This run uses the ASAP7 PDK with modified .lib files. The gates' delay, capacitance and power values were changed, so the results differ from those of the original ASAP7. The other PDK files (.lef, .gds, wire RC) are unchanged.

**config.mk**
```make
export PLATFORM = asap7
export DESIGN_NAME = rgbled_chain_ctrl
export DESIGN_NICKNAME = d
export VERILOG_FILES = /design/src/rtl/rgbled_pkg.sv /design/src/rtl/rgbled_chain_ctrl_bit_ser.sv /design/src/rtl/rgbled_chain_ctrl.sv
export SDC_FILE = /design/constraint.sdc
export NUM_CORES = 1
export LEC_CHECK = 0
export ABC_AREA = 1
export BUFFER_PORTS_ARGS = -buffer_cell BUFx2_ASAP7_75t_R
export CORE_UTILIZATION = 65
export CORNER = TC
export CTS_CLUSTER_SIZE = 10
export DETAILED_ROUTE_END_ITERATION = 12
export HOLD_SLACK_MARGIN = 3.0
export PLACE_DENSITY = 0.94
export SLEW_MARGIN = 0
export SYNTH_ARGS = -nofsm -noshare
export SYNTH_HDL_FRONTEND = slang
export SYNTH_SLANG_ARGS = --single-unit
export TC_NLDM_LIB_FILES = /design/modified/asap7sc7p5t_AO_RVT_TT_nldm_211120.lib /design/modified/asap7sc7p5t_INVBUF_RVT_TT_nldm_220122.lib /design/modified/asap7sc7p5t_OA_RVT_TT_nldm_211120.lib /design/modified/asap7sc7p5t_SIMPLE_RVT_TT_nldm_211120.lib /design/modified/asap7sc7p5t_SEQ_RVT_TT_nldm_220123.lib
```
**constraint.sdc**
```tcl
# times in ps, capacitances in fF
create_clock -name main_clk_buf -period 930 [get_ports main_clk_buf]
set_clock_uncertainty 15 [all_clocks]
set_input_delay 0 -clock main_clk_buf [delete_from_list [all_inputs] [get_ports main_clk_buf]]
set_output_delay 0 -clock main_clk_buf [all_outputs]
set_load 1 [all_outputs]
```
**src/rtl/rgbled_pkg.sv**
```systemverilog
// rgbled_pkg: shared types and timing helper for the WS281x chain controller.
package rgbled_pkg;
  typedef struct packed {
    logic [7:0] g;
    logic [7:0] r;
    logic [7:0] b;
  } rgb_t;

  typedef enum logic [2:0] {S_IDLE, S_LOAD, S_HIGH, S_LOW, S_GAP} rgbled_state_e;

  function automatic int ns_to_cycles(input int clk_freq, input int ns);
    return (clk_freq / 1_000_000 * ns) / 1000;
  endfunction
endpackage

```
**src/rtl/rgbled_chain_ctrl_bit_ser.sv**
```systemverilog
// rgbled_bit_ser: 24-bit GRB shifter with the shared HIGH/LOW/GAP down-counter.
module rgbled_bit_ser #(
  parameter int T0H  = 10,
  parameter int T1H  = 20,
  parameter int TBit = 31,
  parameter int TRst = 2000,
  parameter int TW   = 11
) (
  input  logic        main_clk_buf,
  input  logic        rst_sys_n,
  input  logic        load,
  input  logic [23:0] word,
  input  logic        start,
  input  logic        gap,
  output logic        dout,
  output logic        bit_done
);
  logic [23:0]   r_sr;
  logic [TW-1:0] r_tmr;
  logic          r_hi;
  logic          r_dout;
  logic          w_nb;
  assign w_nb     = load ? word[23] : r_sr[22];
  assign bit_done = r_tmr == '0;
  assign dout     = r_dout;
  // bit_done marks the last cycle of whichever phase the counter is timing
  always_ff @(posedge main_clk_buf or negedge rst_sys_n)
    if (!rst_sys_n) begin
      r_sr   <= '0;
      r_tmr  <= '0;
      r_hi   <= 1'b0;
      r_dout <= 1'b0;
    end else if (gap) begin
      r_hi   <= 1'b0;
      r_dout <= 1'b0;
      r_tmr  <= TW'(TRst - 1);
    end else if (load || start) begin
      r_sr   <= load ? word : {r_sr[22:0], 1'b0};
      r_hi   <= 1'b1;
      r_dout <= 1'b1;
      r_tmr  <= w_nb ? TW'(T1H - 1) : TW'(T0H - 1);
    end else if (r_tmr != '0) begin
      r_tmr <= r_tmr - TW'(1);
    end else if (r_hi) begin
      r_hi   <= 1'b0;
      r_dout <= 1'b0;
      r_tmr  <= r_sr[23] ? TW'(TBit - T1H - 1) : TW'(TBit - T0H - 1);
    end
endmodule

```
**src/rtl/rgbled_chain_ctrl.sv**
```systemverilog
// rgbled_chain_ctrl: WS281x chain driver with double-buffered colours,
// on-demand or auto-refresh frames and a latch gap after every frame.
module rgbled_chain_ctrl
  import rgbled_pkg::*;
#(
  parameter int ClkFreq = 25_000_000,
  parameter int NumLeds = 2,
  parameter int T0HNs   = 400,
  parameter int T1HNs   = 800,
  parameter int TBitNs  = 1250,
  parameter int TRstNs  = 80_000,
  localparam int IW     = (NumLeds > 1) ? $clog2(NumLeds) : 1
) (
  input  logic          main_clk_buf,
  input  logic          rst_sys_n,
  input  logic          wr_en_i,
  input  logic [IW-1:0] wr_idx_i,
  input  logic [23:0]   wr_data_i,
  input  logic          go_i,
  input  logic          auto_refresh_i,
  output logic          busy_o,
  output logic          frame_done_o,
  output logic          dout_o
);
  localparam int T0H  = ns_to_cycles(ClkFreq, T0HNs);
  localparam int T1H  = ns_to_cycles(ClkFreq, T1HNs);
  localparam int TBit = ns_to_cycles(ClkFreq, TBitNs);
  localparam int TRst = ns_to_cycles(ClkFreq, TRstNs);
  localparam int TW   = $clog2(TRst + 1);

  if (NumLeds < 1 || T0H < 1 || T1H >= TBit) begin : g_bad_cfg
    $error("rgbled_chain_ctrl: invalid LED count or bit timing");
  end

  rgbled_state_e r_state, w_next;
  rgb_t          r_wbuf [NumLeds];
  rgb_t          r_shad [NumLeds];
  rgb_t          w_word;
  logic [4:0]    r_bit;
  logic [IW-1:0] r_led, w_nled;
  logic          r_pend;
  logic          w_load, w_start, w_gap, w_bd, w_req, w_last;

  assign w_req        = r_pend | go_i | auto_refresh_i;
  assign w_last       = r_led == IW'(NumLeds - 1);
  assign w_nled       = r_led + IW'(1);
  // LOAD feeds LED 0 straight from the write buffer while the shadow copy lands
  assign w_word       = (r_state == S_LOAD) ? r_wbuf[0] : r_shad[w_nled];
  assign busy_o       = r_state != S_IDLE;
  assign frame_done_o = r_state == S_GAP && w_bd;

  always_comb begin
    w_next  = r_state;
    w_load  = 1'b0;
    w_start = 1'b0;
    w_gap   = 1'b0;
    case (r_state)
      S_IDLE: w_next = w_req ? S_LOAD : S_IDLE;
      S_LOAD: begin
        w_next = S_HIGH;
        w_load = 1'b1;
      end
      S_HIGH: w_next = w_bd ? S_LOW : S_HIGH;
      S_LOW: if (w_bd) begin
        w_next  = (r_bit == 5'd23 && w_last) ? S_GAP : S_HIGH;
        w_gap   = r_bit == 5'd23 && w_last;
        w_load  = r_bit == 5'd23 && !w_last;
        w_start = r_bit != 5'd23;
      end
      S_GAP: w_next = w_bd ? (w_req ? S_LOAD : S_IDLE) : S_GAP;
      default: w_next = S_IDLE;
    endcase
  end

  always_ff @(posedge main_clk_buf or negedge rst_sys_n)
    if (!rst_sys_n) begin
      r_state <= S_IDLE;
      r_bit   <= '0;
      r_led   <= '0;
      r_pend  <= 1'b0;
      for (int i = 0; i < NumLeds; i++) begin
        r_wbuf[i] <= '0;
        r_shad[i] <= '0;
      end
    end else begin
      r_state <= w_next;
      r_pend  <= (w_next == S_LOAD) ? 1'b0 : r_pend | (go_i && r_state != S_LOAD);
      if (r_state == S_LOAD) begin
        r_bit  <= '0;
        r_led  <= '0;
        r_shad <= r_wbuf;
      end else if (r_state == S_LOW && w_bd) begin
        r_bit <= (r_bit == 5'd23) ? 5'd0 : r_bit + 5'd1;
        r_led <= (r_bit == 5'd23) ? w_nled : r_led;
      end
      if (wr_en_i && int'(wr_idx_i) < NumLeds) r_wbuf[wr_idx_i] <= wr_data_i;
    end

  rgbled_bit_ser #(
    .T0H (T0H),
    .T1H (T1H),
    .TBit(TBit),
    .TRst(TRst),
    .TW  (TW)
  ) u_ser (
    .main_clk_buf(main_clk_buf),
    .rst_sys_n   (rst_sys_n),
    .load        (w_load),
    .word        (w_word),
    .start       (w_start),
    .gap         (w_gap),
    .dout        (dout_o),
    .bit_done    (w_bd)
  );
endmodule

```
**asap7_excerpts/config.mk**
```make
# Excerpt of asap7/config.mk
# A value set with ?= is a default, which the design's own settings replace.
export DONT_USE_CELLS          = *x1p*_ASAP7* *xp*_ASAP7*
export DONT_USE_CELLS          += SDF* ICG*
export IO_PLACER_H             ?= M4
export IO_PLACER_V             ?= M5
export PLACE_DENSITY ?= 0.60
export MIN_ROUTING_LAYER       ?= M2
export MIN_CLK_ROUTING_LAYER   ?= M4
export MAX_ROUTING_LAYER       ?= M7
```
**asap7_excerpts/tech.lef**
```lef
# Excerpt of asap7/lef/asap7_tech_1x_201209.lef
LAYER M2
  TYPE ROUTING ;
  DIRECTION HORIZONTAL ;
  WIDTH 0.018 ;
  PITCH 0.045 0.036 ;
END M2
LAYER M3
  TYPE ROUTING ;
  DIRECTION VERTICAL ;
  PITCH 0.036 ;
  WIDTH 0.018 ;
END M3
LAYER M4
  TYPE ROUTING ;
  DIRECTION HORIZONTAL ;
  PITCH 0.048 ;
  WIDTH 0.024 ;
END M4
LAYER M5
  TYPE ROUTING ;
  DIRECTION VERTICAL ;
  PITCH 0.048 ;
  WIDTH 0.024 ;
END M5
LAYER M6
  TYPE ROUTING ;
  DIRECTION HORIZONTAL ;
  PITCH 0.064 ;
  WIDTH 0.032 ;
END M6
LAYER M7
  TYPE ROUTING ;
  DIRECTION VERTICAL ;
  PITCH 0.064 ;
  WIDTH 0.032 ;
  TYPE ROUTING ;
  DIRECTION VERTICAL ;
END M7
# Excerpt of asap7/lef/asap7sc7p5t_28_R_1x_220121a.lef
SITE asap7sc7p5t
  CLASS CORE ;
  SIZE 0.054 BY 0.270 ;
END asap7sc7p5t
```
**asap7_excerpts/setRC.tcl**
```tcl
# Excerpt of asap7/setRC.tcl
# Resistance in kohm and capacitance in fF, per um of wire. Final timing uses extracted values instead.
set_layer_rc -layer M2 -resistance 4.62311E-02 -capacitance 1.84542E-01
set_layer_rc -layer M3 -resistance 3.63251E-02 -capacitance 1.53955E-01
set_layer_rc -layer M4 -resistance 2.03083E-02 -capacitance 1.89434E-01
set_layer_rc -layer M5 -resistance 1.93005E-02 -capacitance 1.71593E-01
set_layer_rc -layer M6 -resistance 1.18619E-02 -capacitance 1.76146E-01
set_layer_rc -layer M7 -resistance 1.25311E-02 -capacitance 1.47030E-01
set_wire_rc -signal -resistance 3.23151E-02 -capacitance 1.73323E-01
set_wire_rc -clock -resistance 5.13971E-02 -capacitance 1.44549E-01
```
**asap7_excerpts/modified/cells.lib**
```liberty
/* modified .lib (not the original values) */
/* An excerpt, not the whole library; the values are the modified ones that the flow read. Cells:
   for some kinds of gate, the type with the most instances after synthesis of the first run. Some
   cells of the worst setup path after synthesis of the first run are included. Delay tables are
   given for some arcs of that path, cut to the rows and columns near its slews and loads. Where
   several tables fit an arc's edges, the slowest sets its delay; tables that set no delay on this
   path are left out. The other tables are samples, cut to their first index points. Units and
   nominal conditions, the same in each file, are given once. Everything else is left out. */
/* /design/modified/asap7sc7p5t_AO_RVT_TT_nldm_211120.lib (modified) */
library (asap7sc7p5t_AO_RVT_TT_nldm_211120) {
  delay_model : table_lookup;
  capacitive_load_unit (1,ff);
  leakage_power_unit : "1pW";
  time_unit : "1ps";
  voltage_unit : "1V";
  nom_voltage : 0.7;
  lu_table_template (delay_template_7x7_x1) {
    variable_1 : input_net_transition;
    variable_2 : total_output_net_capacitance;
  }
  power_lut_template (power_template_7x7_x1) {
    variable_1 : input_transition_time;
    variable_2 : total_output_net_capacitance;
  }
  cell (AO21x1_ASAP7_75t_R) {
    area : 0.08748;
    leakage_power () {
      value : 175.933;
    }
    pin (Y) {
      direction : output;
      function : "(A1 * A2) + (B)";
      timing () {
        related_pin : "B";
        timing_sense : positive_unate;
        timing_type : combinational;
        when : "(!A1 * A2)";
        cell_fall (delay_template_7x7_x1) {
          index_1 ("5, 10, 20");
          index_2 ("0.72, 1.44");
          values ( \
            "29.3421, 33.6443", \
            "31.1023, 35.405", \
            "34.7105, 38.9845" \
          );
        }
      }
      internal_power () {
        related_pin : "B";
        when : "(!A1 * !A2)";
        rise_power (power_template_7x7_x1) {
          index_1 ("5, 10");
          index_2 ("0.72, 1.44");
          values ( \
            "0.100061, 0.104075", \
            "0.0959429, 0.0997296" \
          );
        }
      }
    }
    pin (A1) {
      direction : input;
      capacitance : 0.67279;
    }
    pin (A2) {
      direction : input;
      capacitance : 0.689724;
    }
    pin (B) {
      direction : input;
      capacitance : 0.690592;
    }
  }
}
/* /design/modified/asap7sc7p5t_INVBUF_RVT_TT_nldm_220122.lib (modified) */
library (asap7sc7p5t_INVBUF_RVT_TT_nldm_211120) {
  lu_table_template (delay_template_7x7_x1) {
    variable_1 : input_net_transition;
    variable_2 : total_output_net_capacitance;
  }
  cell (BUFx2_ASAP7_75t_R) {
    area : 0.0729;
    leakage_power () {
      value : 230.56;
    }
    pin (Y) {
      direction : output;
      function : "A";
    }
    pin (A) {
      direction : input;
      capacitance : 0.694563;
    }
  }
  cell (BUFx6f_ASAP7_75t_R) {
    area : 0.1458;
    pin (Y) {
      direction : output;
      function : "A";
      timing () {
        related_pin : "A";
        timing_sense : positive_unate;
        timing_type : combinational;
        cell_fall (delay_template_7x7_x1) {
          index_1 ("10, 20, 40, 80");
          index_2 ("2.88, 5.76, 11.52");
          values ( \
            "21.5767, 24.3222, 28.9184", \
            "25.9377, 28.6443, 33.241", \
            "33.2739, 36.1148, 40.8712", \
            "43.4058, 46.4982, 51.4531" \
          );
        }
      }
    }
    pin (A) {
      direction : input;
      capacitance : 1.56373;
    }
  }
  cell (INVx1_ASAP7_75t_R) {
    area : 0.04374;
    leakage_power () {
      value : 78.7846;
    }
    pin (Y) {
      direction : output;
      function : "!A";
    }
    pin (A) {
      direction : input;
      capacitance : 0.613729;
    }
  }
  cell (INVx8_ASAP7_75t_R) {
    area : 0.1458;
    pin (Y) {
      direction : output;
      function : "!A";
      timing () {
        related_pin : "A";
        timing_sense : negative_unate;
        timing_type : combinational;
        cell_fall (delay_template_7x7_x1) {
          index_1 ("40, 80");
          index_2 ("5.76, 11.52");
          values ( \
            "19.0744, 25.9696", \
            "24.7623, 34.3884" \
          );
        }
      }
    }
    pin (A) {
      direction : input;
      capacitance : 4.56446;
    }
  }
}
/* /design/modified/asap7sc7p5t_OA_RVT_TT_nldm_211120.lib (modified) */
library (asap7sc7p5t_OA_RVT_TT_nldm_211120) {
  lu_table_template (delay_template_7x7_x1) {
    variable_1 : input_net_transition;
    variable_2 : total_output_net_capacitance;
  }
  power_lut_template (power_template_7x7_x1) {
    variable_1 : input_transition_time;
    variable_2 : total_output_net_capacitance;
  }
  cell (OAI21x1_ASAP7_75t_R) {
    area : 0.11664;
    leakage_power () {
      value : 135.882;
    }
    pin (Y) {
      direction : output;
      function : "(!A1 * !A2) + (!B)";
      timing () {
        related_pin : "A2";
        timing_sense : negative_unate;
        timing_type : combinational;
        cell_rise (delay_template_7x7_x1) {
          index_1 ("5, 10, 20");
          index_2 ("0.72, 1.44");
          values ( \
            "10.6422, 13.5633", \
            "12.0416, 14.9709", \
            "14.583, 17.725" \
          );
        }
      }
      internal_power () {
        related_pin : "B";
        when : "(!A1 * A2)";
        rise_power (power_template_7x7_x1) {
          index_1 ("5, 10, 20");
          index_2 ("0.72, 1.44, 2.88");
          values ( \
            "0.479423, 0.484572, 0.492846", \
            "0.465458, 0.474784, 0.478173", \
            "0.459389, 0.462115, 0.472866" \
          );
        }
      }
    }
    pin (A1) {
      direction : input;
      capacitance : 1.14577;
    }
    pin (A2) {
      direction : input;
      capacitance : 0.981072;
    }
    pin (B) {
      direction : input;
      capacitance : 1.28821;
    }
  }
}
/* /design/modified/asap7sc7p5t_SIMPLE_RVT_TT_nldm_211120.lib (modified) */
library (asap7sc7p5t_SIMPLE_RVT_TT_nldm_211120) {
  lu_table_template (delay_template_7x7_x1) {
    variable_1 : input_net_transition;
    variable_2 : total_output_net_capacitance;
  }
  cell (AND2x2_ASAP7_75t_R) {
    area : 0.08748;
    leakage_power () {
      value : 229.173;
    }
    pin (Y) {
      direction : output;
      function : "(A * B)";
    }
    pin (A) {
      direction : input;
      capacitance : 0.468826;
    }
    pin (B) {
      direction : input;
      capacitance : 0.510532;
    }
  }
  cell (AND3x4_ASAP7_75t_R) {
    area : 0.20412;
    pin (Y) {
      direction : output;
      function : "(A * B * C)";
      timing () {
        related_pin : "B";
        timing_sense : positive_unate;
        timing_type : combinational;
        cell_fall (delay_template_7x7_x1) {
          index_1 ("5, 10, 20");
          index_2 ("2.88, 5.76");
          values ( \
            "29.9867, 34.0534", \
            "31.8832, 35.9418", \
            "36.1994, 40.2584" \
          );
        }
      }
    }
    pin (A) {
      direction : input;
      capacitance : 0.965064;
    }
    pin (B) {
      direction : input;
      capacitance : 0.924258;
    }
    pin (C) {
      direction : input;
      capacitance : 0.955247;
    }
  }
  cell (NAND2x1_ASAP7_75t_R) {
    area : 0.08748;
    leakage_power () {
      value : 85.7614;
    }
    pin (Y) {
      direction : output;
      function : "(!A) + (!B)";
      timing () {
        related_pin : "A";
        timing_sense : negative_unate;
        timing_type : combinational;
        cell_rise (delay_template_7x7_x1) {
          index_1 ("5, 10");
          index_2 ("0.72, 1.44, 2.88");
          values ( \
            "18.2637, 23.4807, 33.6561", \
            "21.2828, 26.671, 36.8125" \
          );
        }
      }
    }
    pin (A) {
      direction : input;
      capacitance : 0.940674;
    }
    pin (B) {
      direction : input;
      capacitance : 0.940814;
    }
  }
  cell (NOR2x1_ASAP7_75t_R) {
    area : 0.08748;
    leakage_power () {
      value : 71.3946;
    }
    pin (Y) {
      direction : output;
      function : "(!A * !B)";
    }
    pin (A) {
      direction : input;
      capacitance : 0.941278;
    }
    pin (B) {
      direction : input;
      capacitance : 0.956149;
    }
  }
  cell (NOR2x2_ASAP7_75t_R) {
    area : 0.1458;
    pin (Y) {
      direction : output;
      function : "(!A * !B)";
      timing () {
        related_pin : "B";
        timing_sense : negative_unate;
        timing_type : combinational;
        cell_rise (delay_template_7x7_x1) {
          index_1 ("5, 10, 20, 40");
          index_2 ("5.76, 11.52, 23.04");
          values ( \
            "21.7751, 36.1885, 64.9979", \
            "23.8715, 38.3114, 67.2557", \
            "27.8883, 42.4415, 71.2019", \
            "35.7747, 50.736, 79.5913" \
          );
        }
      }
    }
    pin (A) {
      direction : input;
      capacitance : 1.81494;
    }
    pin (B) {
      direction : input;
      capacitance : 1.92778;
    }
  }
  cell (OR3x1_ASAP7_75t_R) {
    area : 0.08748;
    leakage_power () {
      value : 174.852;
    }
    pin (Y) {
      direction : output;
      function : "(A) + (B) + (C)";
      timing () {
        related_pin : "A";
        timing_sense : positive_unate;
        timing_type : combinational;
        cell_rise (delay_template_7x7_x1) {
          index_1 ("5, 10");
          index_2 ("0.72, 1.44, 2.88");
          values ( \
            "17.6953, 21.7654, 29.5003", \
            "19.9239, 23.9864, 31.7335" \
          );
        }
      }
    }
    pin (A) {
      direction : input;
      capacitance : 0.768962;
    }
    pin (B) {
      direction : input;
      capacitance : 0.718981;
    }
    pin (C) {
      direction : input;
      capacitance : 0.719352;
    }
  }
  cell (TIEHIx1_ASAP7_75t_R) {
    area : 0.04374;
    leakage_power () {
      value : 1.19249;
    }
    pin (H) {
      direction : output;
      function : "1";
    }
  }
  cell (XOR2x2_ASAP7_75t_R) {
    area : 0.16038;
    leakage_power () {
      value : 351.764;
    }
    pin (Y) {
      direction : output;
      function : "(A * !B) + (!A * B)";
      timing () {
        related_pin : "A";
        timing_sense : positive_unate;
        timing_type : combinational;
        when : "!B";
        cell_rise (delay_template_7x7_x1) {
          index_1 ("5, 10, 20");
          index_2 ("1.44, 2.88, 5.76");
          values ( \
            "38.5235, 45.0569, 56.2541", \
            "40.5409, 47.0699, 58.2669", \
            "44.2816, 50.7801, 61.9381" \
          );
        }
      }
    }
    pin (A) {
      direction : input;
      capacitance : 0.930045;
    }
    pin (B) {
      direction : input;
      capacitance : 0.981751;
    }
  }
}
/* /design/modified/asap7sc7p5t_SEQ_RVT_TT_nldm_220123.lib (modified) */
library (asap7sc7p5t_SEQ_RVT_TT_nldm_220123) {
  lu_table_template (delay_template_7x7) {
    variable_1 : input_net_transition;
    variable_2 : total_output_net_capacitance;
  }
  power_lut_template (passive_power_template_7x1) {
    variable_1 : input_transition_time;
  }
  cell (DFFASRHQNx1_ASAP7_75t_R) {
    area : 0.37908;
    leakage_power () {
      value : 314.525;
    }
    pin (QN) {
      direction : output;
      function : "IQN";
      timing () {
        related_pin : "CLK";
        timing_sense : non_unate;
        timing_type : rising_edge;
        cell_fall (delay_template_7x7) {
          index_1 ("5, 10");
          index_2 ("2.88, 5.76, 11.52");
          values ( \
            "75.9542, 91.1292, 115.554", \
            "77.9083, 93.0832, 117.513" \
          );
        }
      }
    }
    pin (CLK) {
      direction : input;
      capacitance : 0.518447;
      internal_power () {
        when : "(!D * !RESETN * !SETN * !QN)";
        rise_power (passive_power_template_7x1) {
          index_1 ("5, 10, 20");
          values ( \
            "0.325757, 0.322212, 0.316258" \
          );
        }
      }
    }
    pin (D) {
      direction : input;
      capacitance : 0.62908;
    }
    pin (RESETN) {
      direction : input;
      capacitance : 0.828565;
    }
    pin (SETN) {
      direction : input;
      capacitance : 1.20898;
    }
    ff (IQN,IQNN) {
      clear : "!SETN";
      clocked_on : "CLK";
      next_state : "!D";
      preset : "!RESETN";
    }
  }
}
```
Results with the modified .lib:
# Use of the excerpt's cells after synthesis of the first run

Instances and area:

| library cell     | number | area of all instances (um^2) |
|---|---|---|
| DFFASRHQNx1      | 143    | 54.208 |
| AO21x1           | 128    | 11.197 |
| INVx1            | 73     | 3.193 |
| NOR2x1           | 61     | 5.336 |
| OAI21x1          | 59     | 6.882 |
| NAND2x1          | 59     | 5.161 |
| BUFx2            | 20     | 1.458 |
| AND2x2           | 9      | 0.787 |
| BUFx6f           | 3      | 0.437 |
| OR3x1            | 3      | 0.262 |
| AND3x4           | 2      | 0.408 |
| XOR2x2           | 2      | 0.321 |
| INVx8            | 1      | 0.146 |
| NOR2x2           | 1      | 0.146 |
| TIEHIx1          | 1      | 0.044 |
| other types (18) | 104    | 12.801 |
| total            | 669    | 102.789 |

# Cell delays on the worst setup path before layout of the first run

No wires, ideal clock.

Path type: register to register
Clock arrival at the launching flip-flop: 0.0 ps

Arcs:

| library cell | timing arc | edges        | input slew (ps) | output load (fF) | cell delay (ps) | output arrival (ps) |
|---|---|---|---|---|---|---|
| DFFASRHQNx1  | CLK to QN  | rise to fall | 0.0             | 3.28             | 76.1            | 76.1 |
| AND2x4       | B to Y     | fall to fall | 46.0            | 1.50             | 34.8            | 110.9 |
| AND2x2       | A to Y     | fall to fall | 10.2            | 2.63             | 28.6            | 139.5 |
| AND3x4       | B to Y     | fall to fall | 16.2            | 2.54             | 34.1            | 173.6 |
| BUFx6f       | A to Y     | fall to fall | 13.5            | 7.83             | 27.5            | 201.1 |
| AND3x4       | A to Y     | fall to fall | 16.6            | 4.09             | 33.9            | 235.0 |
| NOR2x2       | B to Y     | fall to rise | 16.5            | 9.20             | 35.2            | 270.1 |
| INVx8        | A to Y     | rise to fall | 65.3            | 9.44             | 28.2            | 298.3 |
| BUFx6f       | A to Y     | fall to fall | 32.4            | 6.91             | 34.2            | 332.5 |
| AO21x1       | B to Y     | fall to fall | 16.1            | 0.98             | 34.9            | 367.4 |
| OAI21x1      | A2 to Y    | fall to rise | 16.9            | 0.63             | 13.4            | 380.8 |

Arrival: 380.8 ps
Required time: 883.6 ps
Path slack: 502.8 ps

Results with the modified .lib:
==> results.txt, run 1 <==
The total length of routed wires was 2950 um. Data on the critical path is required at its endpoint by 1009 ps. First-pass iteration count of the detailed router: 4.

The via count of the first global-routing pass came out at 7667. The repair_antennas step left the layout with diodes totalling 0. The logs give 361 for the number of inserted filler cells in the final layout and 46 for the row count.

The run gives 0.172 as the global-route total usage across every layer. Share of the synthesized area in the top cell type: 0.527. Sorting the synthesized cells by area gives the leading types as DFFASRHQNx1_ASAP7_75t_R 53%, AO21x1_ASAP7_75t_R 11%, OAI21x1_ASAP7_75t_R 6.7%. In this run the static leakage power is 0.125 uW. The sequential share of power was 0.392. The proportion of power drawn by combinational gates is 0.218. The share of post-route cells with drive strength above 1 came out at 0.302. The count of input and output buffers is 32. The cell sitting at the root of the clock tree is a BUFx4_ASAP7_75t_R.

Dividing the detail-routed via count by the number of cells gives 7.78. Global routing finished with a remaining overflow of 0. The effective utilization at floorplan was 0.661.

The slew at the pin with the worst max-slew slack is 290 ps, and the number of design rule violations left after detail routing is 0. The run gives 8705 as the detailed-route via count. The area added between synthesis and finish was 28.2%; the number of distinct library cells after synthesis was 33. In this run, placement finished with an instance count of 906.

After clock tree synthesis, the clock-pin slew on the worst setup and hold paths is 22 ps. The final number of hold-violating endpoints is 0, and the power density over the cells is 5600 mW/mm^2. Prior to clock tree synthesis, the placed netlist has a worst setup slack of 387 ps. The startpoint identified for the worst register-to-register timing path is r_state[0]$_DFF_PN0_. For this design, the slowest cell found on the critical path is DFFASRHQNx1_ASAP7_75t_R. For the maximum number of buffers from clock root to sink, the log shows 2. The net count of the finished layout is 1044. Average routed wire per standard cell: 2.64 um.

In the synthesized netlist, the number of instances is 669. The tools report the clock buffer count from CTS as 17. The pin count of the biggest net entering global routing is 97, and the fraction of power consumed by the clock network is 0.390. The floorplan die height is 14.6 um. The run gives 0.847 as the utilization after layout. The summed negative setup slack over all endpoints was 0 ps. For this block, wires on M2 add up to 754 um.

For the number of setup violations in the final report, the log shows 0. TritonCTS built the clock tree. Worst-case headroom to the max-slew limit: 0.0937. The tools report the top-level port count as 33. Static timing analysis puts the maximum clock frequency at 1720 MHz. Max-cap violations in this run came to 0. The logs give 196 uW for the net switching power and 0 for the count of antenna-violating nets left after detailed routing. In the synthesized netlist the dominant register cell turns out to be DFFASRHQNx1_ASAP7_75t_R.

The proportion of synthesized flip-flops having asynchronous set or reset was 1.00; the cell depth of the worst flop-to-flop path was 8. Detailed routing placed a total of 1550 um of wire on M3. After synthesis the cells add up to 103 sq um. The first global-routing pass estimated 4480 um of wire.

Traced cell by cell, the critical path runs through INVx1, AND3x1, INVx4, BUFx6f, NOR2x1, AO21x1, AOI211x1, OAI21x1. The logs give 527 um for the routed length on M4 and 660 ps for the worst path arrival time. The internal power of the cells totals 541 uW. Setup slack closes at 349 ps.

The switching share of power came out at 0.266. The period utilization is 0.625, and the delay of the slowest critical-path stage is 102 ps. The most critical setup path has its startpoint at r_state[0]$_DFF_PN0_. The number of warnings reported in the yosys synthesis log came out at 1. A synthesized cell averages 0.154 sq um. The final cell area excluding filler cells was 132 sq um. The flip-flop and latch count after synthesis came out at 143. The worst min-delay path category was in -> async.

For the worst-skew pair, the clock arrives at the later sink with an insertion delay of 121 ps. After the first detailed-routing iteration, the DRC count stood at 341. Setup repair after global routing left no endpoint under its margin. The run finished with clean final reports.

The core region is 156 sq um. Summed over all nets, the half-perimeter wirelength after detailed placement is 1140 um. Critical path endpoint category: a flip-flop. Worst setup path endpoint: u_ser.r_sr[3]$_DFFE_PN0P_. The worst setup path is of the reg -> reg kind.

Most frequent cell after synthesis: DFFASRHQNx1_ASAP7_75t_R. The clock period minus final worst setup slack was 581 ps. In this run the cell area measured after placement is 111 sq um. For the share of synthesized area occupied by flip-flops and latches, the log shows 0.527.

The final standard cell count with taps included and fillers excluded was 1119. Number of max-slew violations in the final report: 0. The tools report the endpoint of the worst-slack reg-to-reg timing path as u_ser.r_sr[3]$_DFFE_PN0P_. The maximum fanout count along the critical path is 96, and the slack of the worst reg-to-reg path is 349 ps.

The element type at the critical path start was a flip-flop. The commonest cells after synthesis are 143 x DFFASRHQNx1_ASAP7_75t_R, 128 x AO21x1_ASAP7_75t_R, 73 x INVx1_ASAP7_75t_R. VDD sags by at most 2760 uV. CTS built an H-tree with a depth of 4. Clock tree synthesis found a total of 143 sinks.

The overall die width came out at 14.6 um. Routability-driven placement finished with a final weighted congestion of 0.540. Summed over all instances, the cell type with the most area after synthesis is DFFASRHQNx1_ASAP7_75t_R. Die outline area: 212 sq um.
## power groups by stage
| stage | clock, uW | sequential (uW) | combinational (uW) |
|---|---|---|---|
| finish | 287 | 289 | 161 |
| CTS | 281 | 285 | 153 |
| global placement | 0 | 289 | 124 |
| floorplan | 0 | 286 | 111 |
| detailed placement | 0 | 290 | 127 |
| global route | 290 | 290 | 165 |
## sequential cells by signal (all words and copies together), names as in the netlist
signal and count:
r_bit 5, u_ser.r_hi 1, r_pend 1, r_shad 48, u_ser.dout 1, u_ser.r_sr 24, r_led 1, u_ser.r_tmr 11
r_wbuf 48, r_state 3
## routing by layer
layer  part of all wire  track usage  vias to the layer above
M2                 0.26        0.369                     4524
M7                    0            0                        -
M6                    0            0                        0
M1                    -            -                     2770
M3                 0.53        0.375                     1288
M5                0.039       0.0530                        2
M4                 0.18       0.0464                      121
## final cells by class
cell class	count	area, sq um	area share
clock buffers	21	5.12	0.0388
clock inverters	11	1.88	0.0143
inverters	76	3.48	0.0264
multi-input cells	412	41.7	0.316
flip-flops and latches	143	54.2	0.411
well taps	92	2.68	0.0204
tie cells	143	6.25	0.0475
repair buffers	221	16.4	0.125
## layout by cell type, fill, tap and decap left out, types with 4 or more instances in the layout
cell type,Yosys,final
AND2x2_ASAP7_75t_R,9,9
AND3x1_ASAP7_75t_R,9,9
AO21x1_ASAP7_75t_R,128,128
AOI211x1_ASAP7_75t_R,23,23
AOI21x1_ASAP7_75t_R,5,5
BUFx10_ASAP7_75t_R,0,16
BUFx2_ASAP7_75t_R,20,211
BUFx24_ASAP7_75t_R,0,4
BUFx3_ASAP7_75t_R,10,7
DFFASRHQNx1_ASAP7_75t_R,143,143
INVx1_ASAP7_75t_R,73,74
INVx4_ASAP7_75t_R,0,7
NAND2x1_ASAP7_75t_R,59,59
NOR2x1_ASAP7_75t_R,61,61
OA21x2_ASAP7_75t_R,32,32
OAI21x1_ASAP7_75t_R,59,59
TIEHIx1_ASAP7_75t_R,1,143
## metrics by stage
step | total power [uW] | hold slack, ps
2_1_floorplan | 398 | -38.9
3_3_place_gp | 413 | 18.0
3_5_place_dp | 417 | 18.1
4_1_cts | 719 | 8.48
5_1_grt | 746 | 10.0
6_report | 738 | 0.140
## what timing repair did
item	in CTS	in global routing
setup buffers	0	0
hold buffers	181	0
hold endpoints to repair	139	0
## worst max-delay path, delay by kind of cell, from the launching register on
family          cells  cell delay, ps
buf+inv             3             159
simple gates        2             149
flops               1             102
compound gates      3             102
## how the worst min path moves through the flow
stage | start | to | slack, ps
2_1_floorplan | rst_sys_n | r_bit[0]$_DFFE_PN0P_ | -39
3_3_place_gp | wr_data_i[13] | r_wbuf[13]$_DFFE_PN0P_ | 18
3_5_place_dp | wr_data_i[13] | r_wbuf[13]$_DFFE_PN0P_ | 18
4_1_cts | wr_idx_i | r_wbuf[3]$_DFFE_PN0P_ | 8
5_1_grt | rst_sys_n | r_shad[20]$_DFFE_PN0P_ | 10
6_report | rst_sys_n | r_bit[1]$_DFFE_PN0P_ | 0.1
## logic make-up after synthesis
logic type / synth area share
xor+xnor: 0.00468
flops: 0.527
compound gates: 0.266
simple gates: 0.135
other cells: 0.000426
buf+inv: 0.0665
Note: power is estimated with default switching activity, not from simulation.
==> run 2, diff against run 1 <==
--- a/config.mk
+++ b/config.mk
@@ -7,12 +7,12 @@
 export LEC_CHECK = 0
 export ABC_AREA = 1
 export BUFFER_PORTS_ARGS = -buffer_cell BUFx2_ASAP7_75t_R
-export CORE_UTILIZATION = 65
+export CORE_UTILIZATION = 56
 export CORNER = TC
 export CTS_CLUSTER_SIZE = 10
 export DETAILED_ROUTE_END_ITERATION = 12
 export HOLD_SLACK_MARGIN = 3.0
-export PLACE_DENSITY = 0.94
+export PLACE_DENSITY = 0.87
 export SLEW_MARGIN = 0
 export SYNTH_ARGS = -nofsm -noshare
 export SYNTH_HDL_FRONTEND = slang
==> constraint.sdc (replaced) <==
# times in ps, capacitances in fF
create_clock -name main_clk_buf -period 487 [get_ports main_clk_buf]
set_clock_uncertainty 15 [all_clocks]
set_input_delay 0 -clock main_clk_buf [delete_from_list [all_inputs] [get_ports main_clk_buf]]
set_output_delay 0 -clock main_clk_buf [all_outputs]
set_load 1 [all_outputs]
Results with the modified .lib:
==> results.txt, run 2 (synthesis gave the netlist of run 1 again) <==
The summed negative setup slack over all endpoints is 0 ps (unchanged), and the pin count of the biggest net entering global routing is 87 (-10%). The root buffer cell chosen for the clock tree is BUFx4_ASAP7_75t_R. The flow ran to the end, and the final reports show no timing, DRC or antenna violations. The post-CTS clock slew at the launch and capture registers of the worst setup and hold paths was 23 ps (about the same). Commonest non-fill, non-tap cell in the layout: BUFx2_ASAP7_75t_R. The slew at the pin with the worst max-slew slack is 221 ps (-68.9 ps), and the share of post-route cells with drive strength above 1 is 0.312 (+0.0103). Worst path arrival time: 553 ps (-107 ps). The run gives 4 (unchanged) as the depth of the CTS H-tree. The total of max-cap violations is 0 (unchanged). TritonCTS built the clock tree. For the row count, the log shows 49 (+6.5%).

The number of max-slew violations in the final report was 0 (unchanged). STA classifies the critical path endpoint as a flip-flop. The global routing M4 resource utilization was 0.0343 (-0.0121); the final standard cell count with taps included and fillers excluded was 1139 (+1.8%).

The routing usage on M3 was 0.277 (-0.0979). The element type at the critical path start was a flip-flop. The logs give 0 (unchanged) for the number of design rule violations left after detail routing and 1110 um (-2.5%) for the post-detailed-placement half-perimeter wirelength.

The tools report the number of inserted filler cells in the final layout as 508 (+41%). The area occupied by multi-input gates came out at 41.7 sq um (unchanged). The last weighted congestion value of the routability-driven placer is 0.523 (-3.1%). Leaving out fill and tap cells, the most frequent cells in the layout are 212 x BUFx2_ASAP7_75t_R, 143 x DFFASRHQNx1_ASAP7_75t_R, 143 x TIEHIx1_ASAP7_75t_R, 128 x AO21x1_ASAP7_75t_R, 73 x INVx1_ASAP7_75t_R.

Setup repair after global routing left no endpoint under its margin. The via count normalized by instance count is 7.25 (-6.8%), and the power density over the cells is 10800 mW/mm^2 (+93%). Overall overflow remaining after global route: 0 (unchanged). The run gives 0.131 uW (+4.7%) as the static leakage power.

The area of all sequential standard cells is 54.2 sq um (unchanged). The overall die width was 15.5 um (+6.7%); the top-level port count was 33 (unchanged). The detailed-route via count was 8255 (-5.2%).

The beginning of the critical path is r_state[0]$_DFF_PN0_. For the via count of the first global-routing pass, the log shows 7478 (-2.5%). The M2 track utilization from global routing came out at 0.288 (-0.0804).

The run gives 2560 um (-13%) as the total length of routed wires. Data required time of the worst path: 564 ps (-445 ps). The average routed wire per standard cell works out to 2.25 um (-15%). For the maximum number of buffers from clock root to sink, the log shows 2 (unchanged). The number of setup violations in the final report was 0 (unchanged); the cell total after placement was 921 (+1.7%). The worst hold path belongs to the class in -> async. Worst-case headroom to the max-slew limit: 0.309 (+0.215). The maximum fanout count along the critical path was 45 (-53%).

The largest registers in the layout are r_shad x48, r_wbuf x48, u_ser.r_sr x24. The tools report the reg-to-reg critical path startpoint as r_state[0]$_DFF_PN0_. The core outline area is 179 sq um (+15%), and the violation count after the first detailed-route iteration is 286 (-16%). For the die outline area, the log shows 242 sq um (+14%). Count of antenna-violating nets left after detailed routing: 0 (unchanged). The power consumption was 1450 uW (+96%). The tools report the clock sink count as 143 (unchanged).

The clock period minus final worst setup slack is 477 ps (-104 ps), and the first-pass GRT wire length is 3980 um (-11%). The maximum vdd drop was 5330 uV (+93%). Compared with the post-synthesis result, the final layout area differs by 30.2%. The tools report the area of placed instances as 113 sq um (+0.97%). The run gives 0 (unchanged) as the number of antenna cells inserted. Floorplan die height: 15.5 um (+6.7%).

The period utilization was 0.979 (+0.354). The clock latency on the worst-skew pair was 119 ps (-2 ps); the number of nets at the end of the flow was 1058 (+1.3%). The run gives 2100 MHz (+22%) as the maximum achievable frequency. Critical path class: reg -> reg. The tools report the clock buffer count from CTS as 17 (unchanged). The most utilized layer in the global route result is M2. The global-route total usage across every layer is 0.129 (-0.0436), and the final cell area excluding filler cells is 134 sq um (+1.5%). The first-pass iteration count of the detailed router is 6 (+2), and the count of input and output buffers is 32 (unchanged). The logs give 0 (unchanged) for the final number of hold-violating endpoints and 0.576 (-0.0851) for the effective utilization at floorplan.
[run 2: cell types whose count changed in the layout (fill, tap and decap cells not counted)]
cell / before / now
BUFx3_ASAP7_75t_R: 7 / 18
BUFx6f_ASAP7_75t_R: 1 / 4
INVx4_ASAP7_75t_R: 7 / 5
BUFx2_ASAP7_75t_R: 211 / 212
BUFx24_ASAP7_75t_R: 4 / 5
BUFx8_ASAP7_75t_R: 1 / 2
INVx1_ASAP7_75t_R: 74 / 73
[run 2: worst max-delay path, stage by stage (launching register included)]
cell and delay [ps]:
DFFASRHQNx1_ASAP7_75t_R 93, INVx1_ASAP7_75t_R 46, AND3x1_ASAP7_75t_R 54, INVx4_ASAP7_75t_R 29, BUFx6f_ASAP7_75t_R 49, NOR2x1_ASAP7_75t_R 45
AO21x1_ASAP7_75t_R 43, AOI211x1_ASAP7_75t_R 26, OAI21x1_ASAP7_75t_R 23
[run 2: per-stage QoR]
step | worst slack (ps) | hold slack (ps) | util
global route | 2.12 | 15.1 | 0.749
detailed placement | 36.2 | 18.2 | 0.630
CTS | 23.5 | 7.78 | 0.747
finish | 10.4 | 18.0 | 0.749
floorplan | 59.8 | -38.9 | -
global placement | 45.1 | 17.8 | 0.630
[run 2: per-layer routing]
metal / routed length (um) / share of wire
M4: 409 / 0.16
M3: 1370 / 0.54
M5: 52 / 0.020
M7: 0 / 0
M2: 723 / 0.28
M6: 0 / 0
[run 2: power by group]
group          switching, uW  total (uW)  internal (uW)
Sequential              57.5         547            489
Combinational            126         313            186
Clock                    175         589            414
Total                    359        1450           1090
[run 2: area by class of cell]
cell class / instances / share of cell area
clock buffers: 24 / 0.0439
clock inverters: 8 / 0.0124
inverters: 76 / 0.0260
multi-input cells: 412 / 0.312
flip-flops and latches: 143 / 0.405
well taps: 98 / 0.0214
tie cells: 143 / 0.0467
repair buffers: 235 / 0.133
[run 2: timing repair]
item,4_1_cts,5_1_grt
setup buffers,0,4
endpoints found under the setup margin,0,1
endpoints found under the hold margin,151,0
hold buffers,182,0
[run 2: path summary, 6_finish.rpt]
check                           cells past startpoint  slack [ps]                          to
worst max register to register                      8          10   u_ser.r_sr[4]$_DFFE_PN0P_
worst max-delay path                                8          10   u_ser.r_sr[4]$_DFFE_PN0P_
min in group main_clk_buf                           5          18      r_wbuf[19]$_DFFE_PN0P_
max in group asynchronous                           7         348  u_ser.r_tmr[7]$_DFFE_PN0P_
worst min register to register                      1          51  u_ser.r_sr[23]$_DFFE_PN0P_
worst min-delay path                                7          18      r_wbuf[33]$_DFFE_PN0P_
==> run 3, diff against run 2 <==
--- a/config.mk
+++ b/config.mk
@@ -5,9 +5,9 @@
 export SDC_FILE = /design/constraint.sdc
 export NUM_CORES = 1
 export LEC_CHECK = 0
-export ABC_AREA = 1
+export ABC_AREA = 0
 export BUFFER_PORTS_ARGS = -buffer_cell BUFx2_ASAP7_75t_R
-export CORE_UTILIZATION = 56
+export CORE_UTILIZATION = 55
 export CORNER = TC
 export CTS_CLUSTER_SIZE = 10
 export DETAILED_ROUTE_END_ITERATION = 12
Results with the modified .lib:
==> results.txt, run 3 <==
The run gives 520 ps (-34 ps) as the worst path arrival time. The effective utilization at floorplan came out at 0.562 (-0.0140). The flip-flop and latch count after synthesis came out at 119 (-17%).

The row count is 45 (-8.2%), and the die outline area is 205 sq um (-15%). Floorplan die height: 14.3 um (-7.8%). The share of synthesized area occupied by flip-flops and latches came out at 0.539 (+0.0120). After synthesis, the cell types taking the most area are DFFASRHQNx1_ASAP7_75t_R 54%, AO21x1_ASAP7_75t_R 6.5%, AND2x2_ASAP7_75t_R 6.0%.

The share of the synthesized area in the top cell type came out at 0.539 (+0.0120). The via count normalized by instance count works out to 6.68 (-7.9%). The largest total area in the synthesized netlist belongs to DFFASRHQNx1_ASAP7_75t_R.

The logs give 45.1 sq um (-17%) for the area of all sequential standard cells and 116 ps (-4 ps) for the clock latency on the worst-skew pair. Proportion of synthesized flip-flops having asynchronous set or reset: 1.00 (unchanged). The cell total after placement is 730 (-21%), and the first-pass iteration count of the detailed router is 4 (-2). The area occupied by multi-input gates was 34.9 sq um (-16%).

The run gives 33 (unchanged) as the top-level port count. STA classifies the critical path startpoint as a flip-flop. The maximum fanout count along the critical path is 13 (-71%), and the count of input and output buffers is 32 (unchanged).

The worst setup path is of the reg -> reg kind. For the static leakage power, the log shows 0.112 uW (-15%). Leaving out fill and tap cells, the most frequent cell in the layout is BUFx2_ASAP7_75t_R. The maximum number of buffers from clock root to sink is 2 (unchanged), and the number of inserted filler cells in the final layout is 589 (+16%). The logs give 0 (unchanged) for the number of setup violations in the final report and 4820 uV (-9.5%) for the maximum vdd drop. The number of flip-flops under the largest register name came out at 48.

The minimum setup slack after placement came out at 53.5 ps (+17.3 ps). Power density over the cells: 11400 mW/mm^2 (+5.3%). The tools report the count of antenna-violating nets left after detailed routing as 0 (unchanged). The detailed-routing wirelength on M2 came out at 566 um (-22%). The tools report the number of design rule violations left after detail routing as 0 (unchanged). STA classifies the critical path endpoint as a flip-flop. The area added between synthesis and finish was 31.7%. Final number of hold-violating endpoints: 0 (unchanged). The number of max-slew violations in the final report was 0 (unchanged); the post-CTS clock slew at the launch and capture registers of the worst setup and hold paths was 19 ps (-4 ps). The run gives 0 ps (unchanged) as the summed negative setup slack over all endpoints.

The last weighted congestion value of the routability-driven placer is 0.584 (+12%), and the overall die width is 14.3 um (-7.8%). For the maximum achievable frequency, the log shows 2250 MHz (+7.2%). The library cells used most frequently in the layout, excluding fill and tap cells, are 200 x BUFx2_ASAP7_75t_R, 119 x DFFASRHQNx1_ASAP7_75t_R, 119 x TIEHIx1_ASAP7_75t_R, 62 x AO21x1_ASAP7_75t_R, 57 x AND2x2_ASAP7_75t_R. The synthesized instance count was 514 (-23%); the data required time of the worst path was 562 ps (-2 ps). Final worst setup slack: 42.3 ps (+31.8 ps). DFFASRHQNx1_ASAP7_75t_R is the most common cell in the netlist. The depth of the CTS H-tree was 4 (unchanged); the violation count after the first detailed-route iteration was 193 (-33%). Period utilization: 0.913 (-0.0653). Post-detailed-placement half-perimeter wirelength: 974 um (-13%). TritonCTS built the clock tree. The flow ran to the end, and the final reports show no timing, DRC or antenna violations. The clock period minus final worst setup slack is 445 ps (-31.8 ps), and the worst-case headroom to the max-slew limit is 0.373 (+0.0639). For the routed length on M4, the log shows 170 um (-58%).

Setup repair after global routing left no endpoint under its margin. The tools report the total length of routed wires as 1740 um (-32%). The clock buffer count from CTS was 17 (unchanged); the wire length on M3 was 954 um (-31%).

The average cell area after synthesis is 0.163 sq um (+5.9%), and the detailed-route via count is 6224 (-25%). Among all flip-flop cells after synthesis, the most frequent one is DFFASRHQNx1_ASAP7_75t_R. The number of warnings reported in the yosys synthesis log was 1 (unchanged). The final standard cell count with taps included and fillers excluded came out at 932 (-18%).

Average routed wire per standard cell: 1.87 um (-17%). Pin count of the biggest net entering global routing: 67 (-23%). By count the netlist is led by 119 x DFFASRHQNx1_ASAP7_75t_R, 62 x AO21x1_ASAP7_75t_R, 57 x AND2x2_ASAP7_75t_R. The core outline area is 149 sq um (-17%). The tools report the via count of the first global-routing pass as 5983 (-20%).

Counting flops per register, the top entry is r_wbuf. The first-pass GRT wire length was 2810 um (-30%); the number of antenna cells inserted was 0 (unchanged). The total of max-cap violations came out at 0 (unchanged). Share of post-route cells with drive strength above 1: 0.412 (+0.0999). The largest registers in the layout are r_wbuf x48, r_shad x24, u_ser.r_sr x24.

The run gives 35 (+6.1%) as the number of distinct library cells after synthesis. The tree is rooted in a BUFx4_ASAP7_75t_R. The final worst hold slack is 3.04 ps (-14.9 ps). The utilization after layout is 0.740 (-0.00954). The worst min-delay path category is in -> async.

The slew at the pin with the worst max-slew slack is 201 ps (-20.5 ps). The run gives 859 (-19%) as the number of nets at the end of the flow. The global-route total usage across every layer is 0.105 (-0.0234).

The clock sink count is 119 (-17%), and the overall overflow remaining after global route is 0 (unchanged). The mapped cell area was 83.6 sq um (-19%).
[run 3: cell count changes after synthesis, moves of 27 or more]
cell                 delta
AND2x2_ASAP7_75t_R     +48
AO21x1_ASAP7_75t_R     -66
AOI21x1_ASAP7_75t_R    +27
INVx1_ASAP7_75t_R      -54
NAND2x1_ASAP7_75t_R    -51
OA21x2_ASAP7_75t_R     -27
OAI21x1_ASAP7_75t_R    -36
[run 3: logic make-up after synthesis]
family                    count (synthesis)  synth area share
and+or+nand+nor                         176             0.192
AOI/OAI and AO/OA                       159             0.213
DFF                                     119             0.539
buffers and inverters                    53            0.0431
xor gates and xnor gates                  6            0.0115
other                                     1          0.000523
[run 3: area by class of cell]
cell class | instances | area share
inverters | 19 | 0.00754
flip-flops and latches | 119 | 0.410
multi-input cells | 341 | 0.317
tie cells | 119 | 0.0473
well taps | 90 | 0.0238
clock inverters | 6 | 0.00357
repair buffers | 212 | 0.145
clock buffers | 26 | 0.0467
[run 3: layer usage]
layer  vias up  global-route usage  part of all wire
M6           0                   0                 0
M4          56              0.0272             0.097
M2        3446               0.223              0.32
M7           -                   0                 0
M3         449               0.229              0.55
M5           0              0.0349             0.030
M1        2273                   -                 -
[run 3: worst paths after layout]
check	from	to	slack (ps)	cells after the start
max in group asynchronous	rst_sys_n	r_shad[12]$_DFFE_PN0P_	387	6
max reg2reg	r_state[2]$_DFF_PN0_	u_ser.r_sr[19]$_DFFE_PN0P_	42	6
max	r_state[2]$_DFF_PN0_	u_ser.r_sr[19]$_DFFE_PN0P_	42	6
min in group main_clk_buf	auto_refresh_i	r_pend$_DFF_PN0_	9	8
min reg2reg	r_shad[0]$_DFFE_PN0P_	r_shad[0]$_DFFE_PN0P_	57	1
min	rst_sys_n	u_ser.r_sr[3]$_DFFE_PN0P_	3	6
[run 3: what timing repair did]
action	in CTS	in global routing
endpoints found under the setup margin	0	0
hold buffers	154	16
setup buffers	0	0
hold endpoints to repair	116	4
[run 3: power breakdown]
group / switching, uW / internal (uW) / total (uW)
combinational: 122 / 184 / 306
sequential: 58.0 / 418 / 476
clock: 133 / 341 / 474
total: 312 / 943 / 1260
[run 3: per-stage QoR]
stage / total power (uW) / instance area [sq um]
2_1_floorplan: 708 / 88.8
3_3_place_gp: 732 / 92.1
3_5_place_dp: 739 / 92.1
4_1_cts: 1250 / 109
5_1_grt: 1280 / 110
6_report: 1260 / 110
[run 3: worst max-delay path, cell delays in order, from the launching register on]
cell and delay (ps):
DFFASRHQNx1_ASAP7_75t_R 92, INVx1_ASAP7_75t_R 59, OR3x1_ASAP7_75t_R 65, AND3x1_ASAP7_75t_R 64, BUFx6f_ASAP7_75t_R 52, AO221x1_ASAP7_75t_R 49
OAI21x1_ASAP7_75t_R 16
